==> src/rtl/cp0_seq_ctrl.sv <==
// CP0 sequencing controller: MFC0-after-MTC0 hazard stall, SYSCALL/interrupt traps
// and ERET returns, with all pipeline-control outputs taken straight from flops.
module cp0_seq_ctrl (
  input  logic        clk,
  input  logic        rst,
  input  logic [2:0]  ex_cp0op,
  input  logic [2:0]  mem_cp0op,
  input  logic [4:0]  ex_cs,
  input  logic [4:0]  mem_cs,
  input  logic [2:0]  ex_sel,
  input  logic [2:0]  mem_sel,
  input  logic [31:0] ex_pc,
  input  logic        ex_valid,
  input  logic        int_req,
  input  logic        status_ie,
  output logic [1:0]  cp0bubble,
  output logic        pc_redirect,
  output logic [31:0] redirect_pc,
  output logic [31:0] epc,
  output logic [4:0]  cause_code,
  output logic        exl
);

  localparam logic [2:0]  OP_MFC0    = 3'd1;
  localparam logic [2:0]  OP_MTC0    = 3'd2;
  localparam logic [2:0]  OP_SYSCALL = 3'd3;
  localparam logic [2:0]  OP_ERET    = 3'd4;

  localparam logic [1:0]  BUB_PASS  = 2'd0;
  localparam logic [1:0]  BUB_FRONT = 2'd1;
  localparam logic [1:0]  BUB_HOLD  = 2'd2;
  localparam logic [1:0]  BUB_FLUSH = 2'd3;

  localparam logic [31:0] TRAP_VECTOR = 32'h0000_0800;
  localparam logic [4:0]  EXC_INT     = 5'd0;
  localparam logic [4:0]  EXC_SYS     = 5'd8;

  typedef enum logic [2:0] {S_IDLE, S_HAZ, S_TRAP, S_TRAP_HOLD, S_RET} state_t;

  state_t      state, next_state;
  logic [1:0]  bubble_nxt;
  logic        redirect_nxt;
  logic [31:0] redirect_pc_nxt;

  logic take_sys, take_eret, take_int, take_haz, trap_entry;

  // Candidate events; priority is resolved in the next-state logic.
  assign take_sys  = (ex_cp0op == OP_SYSCALL);
  assign take_eret = (ex_cp0op == OP_ERET);
  assign take_int  = int_req & status_ie & ~exl;
  assign take_haz  = (ex_cp0op == OP_MFC0) && (mem_cp0op == OP_MTC0) &&
                     (ex_cs == mem_cs) && (ex_sel == mem_sel);

  always_comb begin
    // NOTE: default first so every path assigns next_state and no latch is inferred.
    next_state = state;
    case (state)
      S_IDLE: begin
        if (ex_valid) begin
          if (take_sys)       next_state = S_TRAP;
          else if (take_eret) next_state = S_RET;
          else if (take_int)  next_state = S_TRAP;
          else if (take_haz)  next_state = S_HAZ;
        end
      end
      S_HAZ:       next_state = S_IDLE;
      S_TRAP:      next_state = S_TRAP_HOLD;
      S_TRAP_HOLD: next_state = S_IDLE;
      S_RET:       next_state = S_IDLE;
      default:     next_state = S_IDLE;
    endcase
  end

  // Outputs are decoded from the upcoming state and registered alongside it.
  always_comb begin
    bubble_nxt      = BUB_PASS;
    redirect_nxt    = 1'b0;
    redirect_pc_nxt = redirect_pc;
    case (next_state)
      S_HAZ:       bubble_nxt = BUB_FRONT;
      S_TRAP: begin
        bubble_nxt      = BUB_FLUSH;
        redirect_nxt    = 1'b1;
        redirect_pc_nxt = TRAP_VECTOR;
      end
      S_TRAP_HOLD: bubble_nxt = BUB_HOLD;
      S_RET: begin
        bubble_nxt      = BUB_FLUSH;
        redirect_nxt    = 1'b1;
        redirect_pc_nxt = epc;
      end
      default: ;
    endcase
  end

  assign trap_entry = (state == S_IDLE) && (next_state == S_TRAP);

  always_ff @(posedge clk) begin
    if (rst) begin
      // NOTE: non-blocking assignments keep every flop sampling pre-edge values.
      state       <= S_IDLE;
      cp0bubble   <= BUB_PASS;
      pc_redirect <= 1'b0;
      redirect_pc <= '0;
      epc         <= '0;
      cause_code  <= '0;
      exl         <= 1'b0;
    end else begin
      state       <= next_state;
      cp0bubble   <= bubble_nxt;
      pc_redirect <= redirect_nxt;
      redirect_pc <= redirect_pc_nxt;
      if (trap_entry) begin
        epc        <= ex_pc;
        cause_code <= take_sys ? EXC_SYS : EXC_INT;
        exl        <= 1'b1;
      end else if (state == S_RET) begin
        exl <= 1'b0;
      end
    end
  end

endmodule

==> config.mk <==
export PLATFORM = ihp-sg13g2
export DESIGN_NAME = cp0_seq_ctrl
export DESIGN_NICKNAME = d
export VERILOG_FILES = /design/src/rtl/cp0_seq_ctrl.sv
export SDC_FILE = /design/constraint.sdc
export NUM_CORES = 1
export LEC_CHECK = 0
export BUFFER_PORTS_ARGS = -buffer_cell sg13g2_buf_2
export CORE_MARGIN = 24
export CORE_UTILIZATION = 54
export DETAILED_ROUTE_END_ITERATION = 12
export GPL_TIMING_DRIVEN = 0
export PLACE_DENSITY = 0.91
export SETUP_SLACK_MARGIN = 0.2
export SLEW_MARGIN = 10
export SYNTH_ARGS = -nofsm -noshare
export SYNTH_HDL_FRONTEND = slang
export SYNTH_SLANG_ARGS = --single-unit
==> constraint.sdc <==
create_clock -name clk -period 2.5 [get_ports clk]
set_clock_uncertainty 0.05 [all_clocks]
set_input_delay 0.5 -clock clk [delete_from_list [all_inputs] [get_ports clk]]
set_output_delay 0.5 -clock clk [all_outputs]
set_load 0.01 [all_outputs]
# Yosys cells after proc, flatten, opt, wreduce, memory -nomap -nowiden
# Index checks and enable logic that the tools add are counted.
# Widths: inputs -> output; s select.
[op_classes]
n_eq_ne = 12
n_mux = 12
n_bitwise = 3
n_reduce_logical = 8
[op_table]
columns = ["op", "count"]
rows = [
  ["$pmux 32 s2", 1],
  ["$eq 3x2->1 const B", 5],
  ["$mux 3", 5],
  ["$eq 3x3->1 const B", 3],
  ["$eq 3x1->1 const B", 2],
  ["$pmux 2 s3", 1],
  ["$pmux 3 s2", 1],
  ["$eq 5x5->1", 1],
  ["$logic_and 1x1->1", 4],
  ["$mux 4", 1],
  ["$reduce_bool 2->1", 2],
  ["$eq 3x3->1", 1],
  ["$logic_not 3->1", 1],
  ["$mux 1", 3],
  ["$and 1x1->1", 2],
  ["$reduce_or 2->1", 1],
  ["$not 1->1", 1],
]
[word_totals]
reg_bits = 76
input_bits = 59
out_inout_bits = 73
word_cells = 42

# Longest topological paths before layout
# Gate-level depths: netlist of the first run.
[depth]
ltp_word = 13
mapped_depth = 7

# Least setup slack after synthesis of the first run
# OpenSTA, ideal clock, no wires.
[synth_path]
kind = "input to register"
from = "input port ex_cp0op[2]"
to = "register redirect_pc[0]"
arrival_ns = 1.209
t_required_ns = 2.333
setup_slack_ns = 1.124
stages = 6
n_path_buf = 1
path_cell_list = "nor2b_1 nand4_1 nor2_2 buf_8 and2_1 a21o_1"
[synth_between]
elab_chain_cells = 12
elab_cells_between_ends = 16
cone_classes = "eq/ne (5); mux (7); reduce/logical (4)"
[synth_rtl]
columns = ["item", "line_no", "rtl"]
rows = [
  ["from (decl)", "6", "input logic [2:0] ex_cp0op,"],
  ["$eq 3x1->1", "51", "assign take_haz = (ex_cp0op == OP_MFC0) && (mem_cp0op == OP_MTC0) &&"],
  ["$logic_and 1x1->1 (2 in a row)", "51", ""],
  ["$logic_and 1x1->1", "52", "(ex_cs == mem_cs) && (ex_sel == mem_sel);"],
  ["$mux 3", "63", "else if (take_haz) next_state = S_HAZ;"],
  ["$mux 3", "62", "else if (take_int) next_state = S_TRAP;"],
  ["$mux 3", "61", "else if (take_eret) next_state = S_RET;"],
  ["$mux 3 (*)", "60", "if (take_sys) next_state = S_TRAP;"],
  ["$mux 3 (*)", "59", "if (ex_valid) begin"],
  ["$pmux 3 s2 (*)", "57", "case (state)"],
  ["$eq 3x3->1 / $eq 3x2->1 (equally long branches)", "79", "case (next_state)"],
  ["$pmux 32 s2 / $reduce_bool 2->1 (equally long branches)", "-", ""],
  ["to (signal assigned)", "112", "redirect_pc <= redirect_pc_nxt;"],
  ["to (decl)", "18", "output logic [31:0] redirect_pc,"],
]
# Every way passes the cells marked *; elsewhere a longest branch is shown, timed or not.
# A chain may end at the register's enable or synchronous reset.

# Worst setup path in the final report of the first run
[layout_path]
from = "input port ex_cp0op[2]"
to = "register epc[2]"
[layout_between]
elab_chain_cells = 12
elab_cells_between_ends = 14
cone_classes = "eq/ne (4); mux (6); reduce/logical (4)"
[layout_rtl]
columns = ["item", "line_no", "rtl"]
rows = [
  ["$eq 3x1->1", "51", ""],
  ["$logic_and 1x1->1 (2 in a row)", "51", ""],
  ["$logic_and 1x1->1", "52", ""],
  ["$mux 3", "63", ""],
  ["$mux 3", "62", ""],
  ["$mux 3", "61", ""],
  ["$mux 3 (*)", "60", ""],
  ["$mux 3 (*)", "59", ""],
  ["$pmux 3 s2 (*)", "57", ""],
  ["$eq 3x2->1 (*)", "96", "assign trap_entry = (state == S_IDLE) && (next_state == S_TRAP);"],
  ["$logic_and 1x1->1 (*)", "96", ""],
  ["to (signal assigned)", "114", "epc <= ex_pc;"],
  ["to (decl)", "19", "output logic [31:0] epc,"],
]
# Marks and branches as above.

==> results.py, run 1 <==
metrics = {
    "run_status": {
        "status": "complete, but fails checks",
        "violations": "max-fanout violations",
    },
    "floorplanning": {
        "die_area_mm2": 0.02286,
        "rows": 26,
        "nWellTaps": 0,
        "dieHeight_um": 151.2,
        "die_w_um": 151.2,
        "core_area_mm2": 0.01014,
        "pin_count": 132,
        "initial_utilization_pct": 56.71,
    },
    "critical_path": {
        "cp.arrival_ps": 1670,
        "crit_type": "in -> reg",
        "critPathLaunchType": "input pin",
        "critPathTopFamily": "buffers and inverters",
        "cp_slowest_cell": "buf_1",
        "required_ps": 2650,
        "crit_chain": "buf_2 -> nand2b_1 -> a21o_1 -> a21o_1 -> buf_2 -> buf_1 -> buf_2 -> buf_1 -> nand2_1 -> a21oi_1",
        "worst-path-buf-inv": 5,
        "cp_max_fo": 8,
        "worstSetupStartpoint": "ex_cp0op[2]",
        "slowest_delay_ps": 180,
        "cpMostUsedCell": "buf_2",
        "cp-end-kind": "register",
        "timing.rr.start": "exl",
    },
    "clocking": {
        "worst_skew_pair.late_latency_ps": 330,
        "cts_buffers": 17,
        "cts_setup_buffers": 0,
        "cts.clk_slew.worst_paths_ps": 30,
        "cts_tree": "built",
        "htreeDepth": 4,
        "numClockSinks": 72,
        "ctsResizeCount": 0,
        "clockBufferDepth": 2,
        "hold_buffers": 0,
        "cts-root-buf": "buf_4",
    },
    "detailed_routing": {
        "vias": 2759,
        "totalWireLength_mm": 14.38,
        "wire_per_inst_um": 26.29,
        "ant_nets": 0,
        "drt_first_iter_violations": 149,
        "routed_via_density": 5.044,
        "drc": 0,
        "drt_first_pass_iters": 4,
    },
    "synthesis": {
        "synth_top_cell_by_area": "dfrbpq_1",
        "netlist_top_cells_area": "dfrbpq_1 61%, nand2_1 8.5%, a21o_1 7.5%",
        "synthCells": 305,
        "synth-seq-area-share_pct": 61.32,
        "synth_warnings": 1,
        "ys.flop_type": "dfrbpq_1",
        "synth_area_mm2": 0.005752,
        "ys_ff_latch": 72,
        "synth_cell_types": 29,
        "synth_top_area_share_pct": 61.32,
        "avgSynthCellArea_um2": 18.86,
    },
    "job": {
        "drv_cap": 0,
    },
    "timing": {
        "setup_viol": 0,
        "fmax_ghz": 0.6564,
        "rsz0062_at_grt": "no",
        "drv_fanout": 1,
        "hold_violations": 0,
        "final.period_utilization_pct": 60.93,
        "finalSetupTns_ps": 0,
        "fin_crit_ps": 1523,
        "fin_ws_ps": 976.6,
        "tightest_slew_ps": 214.8,
        "drv_slew": 0,
        "relSlewSlack_pct": 91.43,
        "worst_hold_slack_ps": 256.1,
    },
    "grt": {
        "grt_usage_pct": 8.733,
        "antenna_found_initial": 0,
        "grt_pass1_wl_mm": 21.79,
        "overflow": 0,
        "first_global_vias": 2945,
        "grt_max_degree": 17,
    },
    "hold_path": {
        "hp-start": "redirect_pc[18]",
        "hp-class": "reg -> reg",
    },
    "placement": {
        "post-place-ws_ps": 648.4,
        "place_congestion": 0.5493,
        "dpl.hpwl_mm": 11.83,
        "numPortBuffers": 126,
        "placed_cells": 522,
        "place_area_mm2": 0.007555,
    },
    "final_layout": {
        "layout.nets": 600,
        "drive_above_1_share_pct": 28.88,
        "fin_area_mm2": 0.007991,
        "synthToLayoutAreaGrowth_pct": 38.93,
        "final_cell_mix": "131 x buf_2, 72 x dfrbpq_1, 72 x tiehi",
        "fin_cells": 547,
        "antenna_cells": 0,
        "final_common_cell": "buf_2",
    },
    "power": {
        "ir_drop_mv": 6.007,
        "p_leak_nw": 189.6,
        "power_density_mw_per_mm2": 332.5,
    },
}
==> kinds of logic (layout without fill, tap and decap cells) <==
| logic type | count (synthesis) | count (layout) | share of synthesized area (%) |
|---|---|---|---|
| simple gates | 123 | 123 | 17.60 |
| compound gates | 74 | 74 | 13.91 |
| flops | 72 | 72 | 61.32 |
| buf+inv | 25 | 193 | 4.574 |
| xor+xnor | 8 | 8 | 2.019 |
| other cells | 2 | 76 | 0.2524 |
| mux | 1 | 1 | 0.3155 |
==> worst register-to-register path, delay by kind of cell, from the launching register on <==
family / cells / stage delay, ps
and+or+nand+nor: 2 / 230
AOI/OAI and AO/OA: 3 / 350
buffers and inverters: 4 / 560
DFF: 1 / 200
==> stage by stage <==
step,util (%),power (mW)
after floorplan,-,1.750
after global placement,73.27,1.838
after detailed placement,74.49,1.859
after CTS,78.78,2.667
after global routing,78.78,2.744
final,78.78,2.657
==> path summary, 6_finish.rpt <==
path | to | slack [ps] | cells after the start
worst max-delay path | epc[2] | 980 | 10
worst min-delay path | redirect_pc[18] | 260 | 1
worst max register to register | epc[2] | 980 | 9
worst min register to register | redirect_pc[18] | 260 | 1
==> routing by layer <==
metal	vias to the layer above	track usage [%]	routed length (um)
Metal2	1228	22.63	7983
Metal1	1472	-	-
Metal4	0	0.2715	343
Metal5	-	0	0
Metal3	59	13.13	6053
==> area by class of cell <==
class,instances,area [um2]
multi-input combinational,206,1947
tie,76,551.6
clock buffer,17,391.9
fill,422,2152
timing repair buffer,143,1266
sequential,72,3527
inverter,3,16.33
clock inverter,8,43.55
buffer,22,246.8
==> Yosys cell counts, types with 2 or more instances <==
library cell and count:
nand2b_1 3, buf_8 3, xor2_1 3, a21oi_1 36, dfrbpq_1 72, buf_4 4, buf_2 5, nor2_1 6
nor3_1 3, and2_1 33, nor4_1 2, inv_1 3, xnor2_1 5, buf_1 10, a21o_1 34, nand4_1 2
nand2_1 67, o21ai_1 3
==> sequential cells by signal (all words and copies together), names as in the netlist <==
signal,count
pc_redirect,1
epc,32
cause_code,1
cp0bubble,2
redirect_pc,32
state,3
exl,1
==> power by group <==
part | internal (mW) | switching [mW] | total [mW]
Sequential | 1.62 | 0.0193 | 1.64
Combinational | 0.0895 | 0.122 | 0.211
Clock | 0.491 | 0.319 | 0.810
Total | 2.20 | 0.460 | 2.66
Power figures use the tool's default switching activity.
==> inputs of run 2 (changes only) <==
- CORE_UTILIZATION: 54 -> 50
- PLACE_DENSITY: 0.91 -> 0.85
- clock period: 2.5 -> 1.5 ns (I/O delays scaled with it)
==> run 2 against run 1 <==
Against the previous run: the run still ends with max-fanout violations unresolved; cell count is 3.1% higher; non-clock buffer count up 17; die area grew 5.4%; critical path type is now reg -> reg.
==> results.py, run 2 (synthesis results as in run 1) <==
metrics = {
    "run_status": {
        "status": "complete, but fails checks",
        "violations": "max-fanout violations",
    },
    "critical_path": {
        "cp-end-kind": "register",
        "r2r_cells": 9,
        "rrSetupSlack_ps": 210,
        "critPathLaunchType": "register",
        "r2r-end": "epc[24]",
        "crit_type": "reg -> reg",
        "cp.arrival_ps": 1450,
        "required_ps": 1660,
        "timing.rr.start": "exl",
        "cp_max_fo": 8,
    },
    "floorplanning": {
        "pin_count": 132,
        "die_w_um": 155.3,
        "dieHeight_um": 155.3,
        "core_area_mm2": 0.01092,
        "initial_utilization_pct": 52.65,
        "rows": 27,
        "die_area_mm2": 0.02410,
        "nWellTaps": 0,
    },
    "final_layout": {
        "top_regs": "epc (32), redirect_pc (32), state (3)",
        "final_common_cell": "buf_2",
        "final_cell_mix": "136 x buf_2, 72 x tiehi, 70 x dfrbpq_1",
        "fin_cells": 564,
        "synthToLayoutAreaGrowth_pct": 47.19,
        "multi_input_area_mm2": 0.002045,
        "drive_above_1_share_pct": 35.64,
        "fin_area_mm2": 0.008466,
        "fillCellCount": 465,
        "layout.nets": 617,
        "finish.utilization_pct": 77.50,
        "antenna_cells": 0,
        "seq_area_mm2": 0.003531,
    },
    "timing": {
        "drv_slew": 0,
        "drv_fanout": 1,
        "fmax_ghz": 0.7735,
        "finalSetupTns_ps": 0,
        "final.period_utilization_pct": 86.18,
        "rsz0062_at_grt": "yes",
        "worst_hold_slack_ps": 58.09,
        "tightest_slew_ps": 230.7,
        "setup_viol": 0,
        "fin_crit_ps": 1293,
        "relSlewSlack_pct": 90.80,
        "hold_violations": 0,
    },
    "detailed_routing": {
        "vias": 2723,
        "routed_via_density": 4.828,
        "wire_per_inst_um": 25.21,
        "wl_metal4_um": 179,
        "totalWireLength_mm": 14.22,
        "drt_first_iter_violations": 146,
        "drt_first_pass_iters": 4,
        "wl_metal3_mm": 5.915,
        "drc": 0,
        "detail_route.wirelength.metal2_mm": 8.125,
        "ant_nets": 0,
        "top_layer": "Metal4",
    },
    "placement": {
        "placed_cells": 522,
        "place_congestion": 0.5559,
        "numPortBuffers": 126,
        "dpl.hpwl_mm": 11.34,
        "place_area_mm2": 0.007555,
    },
    "clocking": {
        "hold_buffers": 0,
        "cts_buffers": 17,
        "clockBufferDepth": 2,
        "numClockSinks": 72,
        "htreeDepth": 4,
        "cts_tree": "built",
        "cts-root-buf": "buf_4",
        "cts.clk_slew.worst_paths_ps": 30,
        "worst_skew_pair.late_latency_ps": 340,
    },
    "grt": {
        "grt_usage_pct": 8.004,
        "grt_max_degree": 17,
        "antenna_found_initial": 0,
        "grt_pass1_wl_mm": 20.62,
        "overflow": 0,
        "first_global_vias": 2873,
    },
    "hold_path": {
        "hold_depth": 2,
        "hp-start": "ex_cp0op[1]",
        "hold_path_end": "state[2]",
        "hp-class": "in -> reg",
    },
    "power": {
        "ir_drop_mv": 8.016,
        "p_leak_nw": 217.4,
        "power_density_mw_per_mm2": 533.1,
    },
    "job": {
        "drv_cap": 0,
    },
}
==> run 2: cell types whose count changed in the layout (fill, tap and decap cells not counted), moves of 3 or more <==
cell	previous run	this run
nand2_1	67	53
nand2_2	0	14
a21oi_1	36	28
a21oi_2	1	9
buf_8	19	25
buf_2	131	136
buf_4	5	9
buf_16	0	3
==> run 2: power by group <==
| part | switching, mW | total (mW) | internal [mW] |
|---|---|---|---|
| clock | 0.524 | 1.34 | 0.819 |
| combinational | 0.221 | 0.442 | 0.221 |
| sequential | 0.0333 | 2.73 | 2.69 |
==> run 2: repair_timing <==
item	in CTS	in global routing
gates resized for setup	27	34
setup buffers	6	11
setup endpoints to repair	57	53
endpoints found under the hold margin	0	0
pin swaps	5	21
==> run 2: layout make-up <==
| cell class | instances | share of cell area, % |
|---|---|---|
| Multi-Input combinational cell | 206 | 24.15 |
| Tie cell | 76 | 6.515 |
| Timing Repair Buffer | 160 | 18.82 |
| Inverter | 3 | 0.1929 |
| Buffer | 22 | 3.472 |
| Clock buffer | 17 | 4.629 |
| Sequential cell | 72 | 41.71 |
| Clock inverter | 8 | 0.5144 |
==> run 2: critical path: stages (launching register included) <==
cell,delay [ps]
dfrbpq_2,190
nand3b_1,180
a21o_1,180
a21o_1,120
buf_2,80
buf_8,90
buf_8,80
buf_16,70
nand2_1,50
a21oi_1,70
==> run 2: how the worst max path moves through the flow <==
stage                     slack [ps]             end        start
after global routing             130          epc[5]          exl
after global placement            80         epc[13]    status_ie
after detailed placement        -170         epc[12]  ex_cp0op[2]
after floorplan                  320  redirect_pc[0]  ex_cp0op[2]
final                            210         epc[24]          exl
after CTS                        180         epc[12]          exl
==> run 2: layer usage <==
| metal | vias up | GRT usage, % |
|---|---|---|
| Metal2 | 1182 | 20.94 |
| Metal3 | 45 | 12.09 |
| Metal1 | 1496 | - |
| Metal5 | - | 0 |
| Metal4 | 0 | 0 |
==> run 2: per-stage QoR <==
step           setup slack [ps]  power [mW]
2_1_floorplan             323.8       2.916
4_1_cts                   181.6       4.475
5_1_grt                   128.7       4.665
6_report                  207.2       4.513
3_3_place_gp              77.97       3.065
3_5_place_dp             -171.6       3.095
==> inputs of run 3 (changes only) <==
- CTS_BUF_LIST: default -> sg13g2_buf_4 sg13g2_buf_8 sg13g2_buf_16
==> run 3 against run 2 <==
Against the previous run: fmax grew 0.46%; largest cell class unchanged; core utilization grew 9.9 points; cell count grew 6.2%; flip-flop and latch count is the same; sequential power is essentially flat; critical endpoint is now epc[29]; clock power grew 74%; the flow still finishes with violations (max-fanout violations).
==> results.py, run 3 (synthesis results as in run 1) <==
metrics = {
    "placement": {
        "placed_cells": 522,
        "place_area_mm2": 0.007555,
        "numPortBuffers": 126,
        "place_congestion": 0.5559,
        "post-place-ws_ps": -171.6,
        "dpl.hpwl_mm": 11.34,
    },
    "timing": {
        "setup_viol": 0,
        "worst_hold_slack_ps": 89.69,
        "fmax_ghz": 0.7771,
        "drv_slew": 0,
        "tightest_slew_ps": 328.2,
        "hold_violations": 0,
        "fin_ws_ps": 213.2,
        "relSlewSlack_pct": 86.91,
        "finalSetupTns_ps": 0,
        "fin_crit_ps": 1287,
        "rsz0062_at_grt": "yes",
        "drv_fanout": 1,
        "final.period_utilization_pct": 85.79,
    },
    "final_layout": {
        "fillCellCount": 352,
        "fin_area_mm2": 0.009547,
        "top_regs": "epc (32), redirect_pc (32), state (3)",
        "final_cell_mix": "135 x buf_2, 72 x tiehi, 68 x dfrbpq_1",
        "layout.nets": 652,
        "finish.utilization_pct": 87.39,
        "synthToLayoutAreaGrowth_pct": 65.99,
        "final_common_cell": "buf_2",
        "drive_above_1_share_pct": 35.39,
        "antenna_cells": 0,
        "fin_cells": 599,
    },
    "critical_path": {
        "cp-end-kind": "register",
        "r2r_cells": 9,
        "crit_type": "reg -> reg",
        "required_ps": 1780,
        "critPathLaunchType": "register",
        "timing.rr.start": "exl",
        "worstSetupStartpoint": "exl",
        "r2r-end": "epc[29]",
        "cp.arrival_ps": 1560,
        "rrSetupSlack_ps": 210,
        "cp_max_fo": 8,
    },
    "floorplanning": {
        "dieHeight_um": 155.3,
        "initial_utilization_pct": 52.65,
        "nWellTaps": 0,
        "rows": 27,
        "pin_count": 132,
        "core_area_mm2": 0.01092,
        "die_w_um": 155.3,
        "die_area_mm2": 0.02410,
    },
    "clocking": {
        "numClockSinks": 72,
        "worst_skew_pair.late_latency_ps": 450,
        "htreeDepth": 4,
        "clockBufferDepth": 2,
        "cts_buffers": 17,
        "cts-root-buf": "buf_4",
        "cts.clk_slew.worst_paths_ps": 40,
        "cts_tree": "built",
    },
    "job": {
        "drv_cap": 0,
    },
    "power": {
        "power_density_mw_per_mm2": 585.0,
        "ir_drop_mv": 11.82,
        "p_leak_nw": 184.3,
        "finalPower_mw": 5.585,
    },
    "grt": {
        "antenna_found_initial": 0,
        "grt_pass1_wl_mm": 23.77,
        "grt_usage_pct": 9.226,
        "grt_max_degree": 17,
        "first_global_vias": 3178,
        "overflow": 0,
    },
    "detailed_routing": {
        "drt_first_pass_iters": 4,
        "vias": 3090,
        "totalWireLength_mm": 17.05,
        "routed_via_density": 5.159,
        "wire_per_inst_um": 28.46,
        "drt_first_iter_violations": 236,
        "drc": 0,
        "ant_nets": 0,
    },
    "hold_path": {
        "hp-class": "in -> reg",
        "hold_depth": 3,
        "hold_path_end": "exl",
        "hp-start": "rst",
    },
    "run_status": {
        "violations": "max-fanout violations",
        "status": "complete, but fails checks",
    },
}
[run 3: per-layer routing]
layer	GRT usage, %	vias up	wire, um
Metal5	0	-	2
Metal4	0.6442	2	654
Metal3	12.66	100	6384
Metal2	25.14	1415	10010
Metal1	-	1573	-
[run 3: how the worst max path moves through the flow]
stage                          end  depth (start not counted)
finish                     epc[29]                          9
global route                epc[6]                          9
CTS                        epc[12]                          9
detailed placement         epc[12]                         10
global placement           epc[13]                          7
floorplan           redirect_pc[0]                          6
[run 3: area by class of cell]
class / instances / area [um2] / area share [%]
Inverter: 3 / 16.33 / 0.1710
Buffer: 22 / 337.5 / 3.535
Tie cell: 76 / 551.6 / 5.777
Multi-Input combinational cell: 206 / 2090 / 21.89
Timing Repair Buffer: 195 / 2234 / 23.39
Sequential cell: 72 / 3534 / 37.02
Clock inverter: 8 / 43.55 / 0.4561
Clock buffer: 17 / 740.3 / 7.754
[run 3: where the power goes]
group | switching, mW | internal, mW
Clock | 0.682 | 1.64
Sequential | 0.0351 | 2.69
Combinational | 0.254 | 0.277
Total | 0.971 | 4.61
[run 3: timing repair]
action,4_1_cts,5_1_grt
setup endpoints to repair,56,53
pin swaps,7,19
hold buffers,34,0
setup buffers,7,11
gates resized for setup,30,50
endpoints found under the hold margin,33,0
[run 3: worst max-delay path, cell delays in order (launching register included)]
cell and delay, ps:
dfrbpq_2 190, nand3b_1 170, a21o_1 170, a21o_1 130
buf_2 80, buf_8 90, buf_8 80, buf_16 80
nand2_2 50, a21oi_2 70
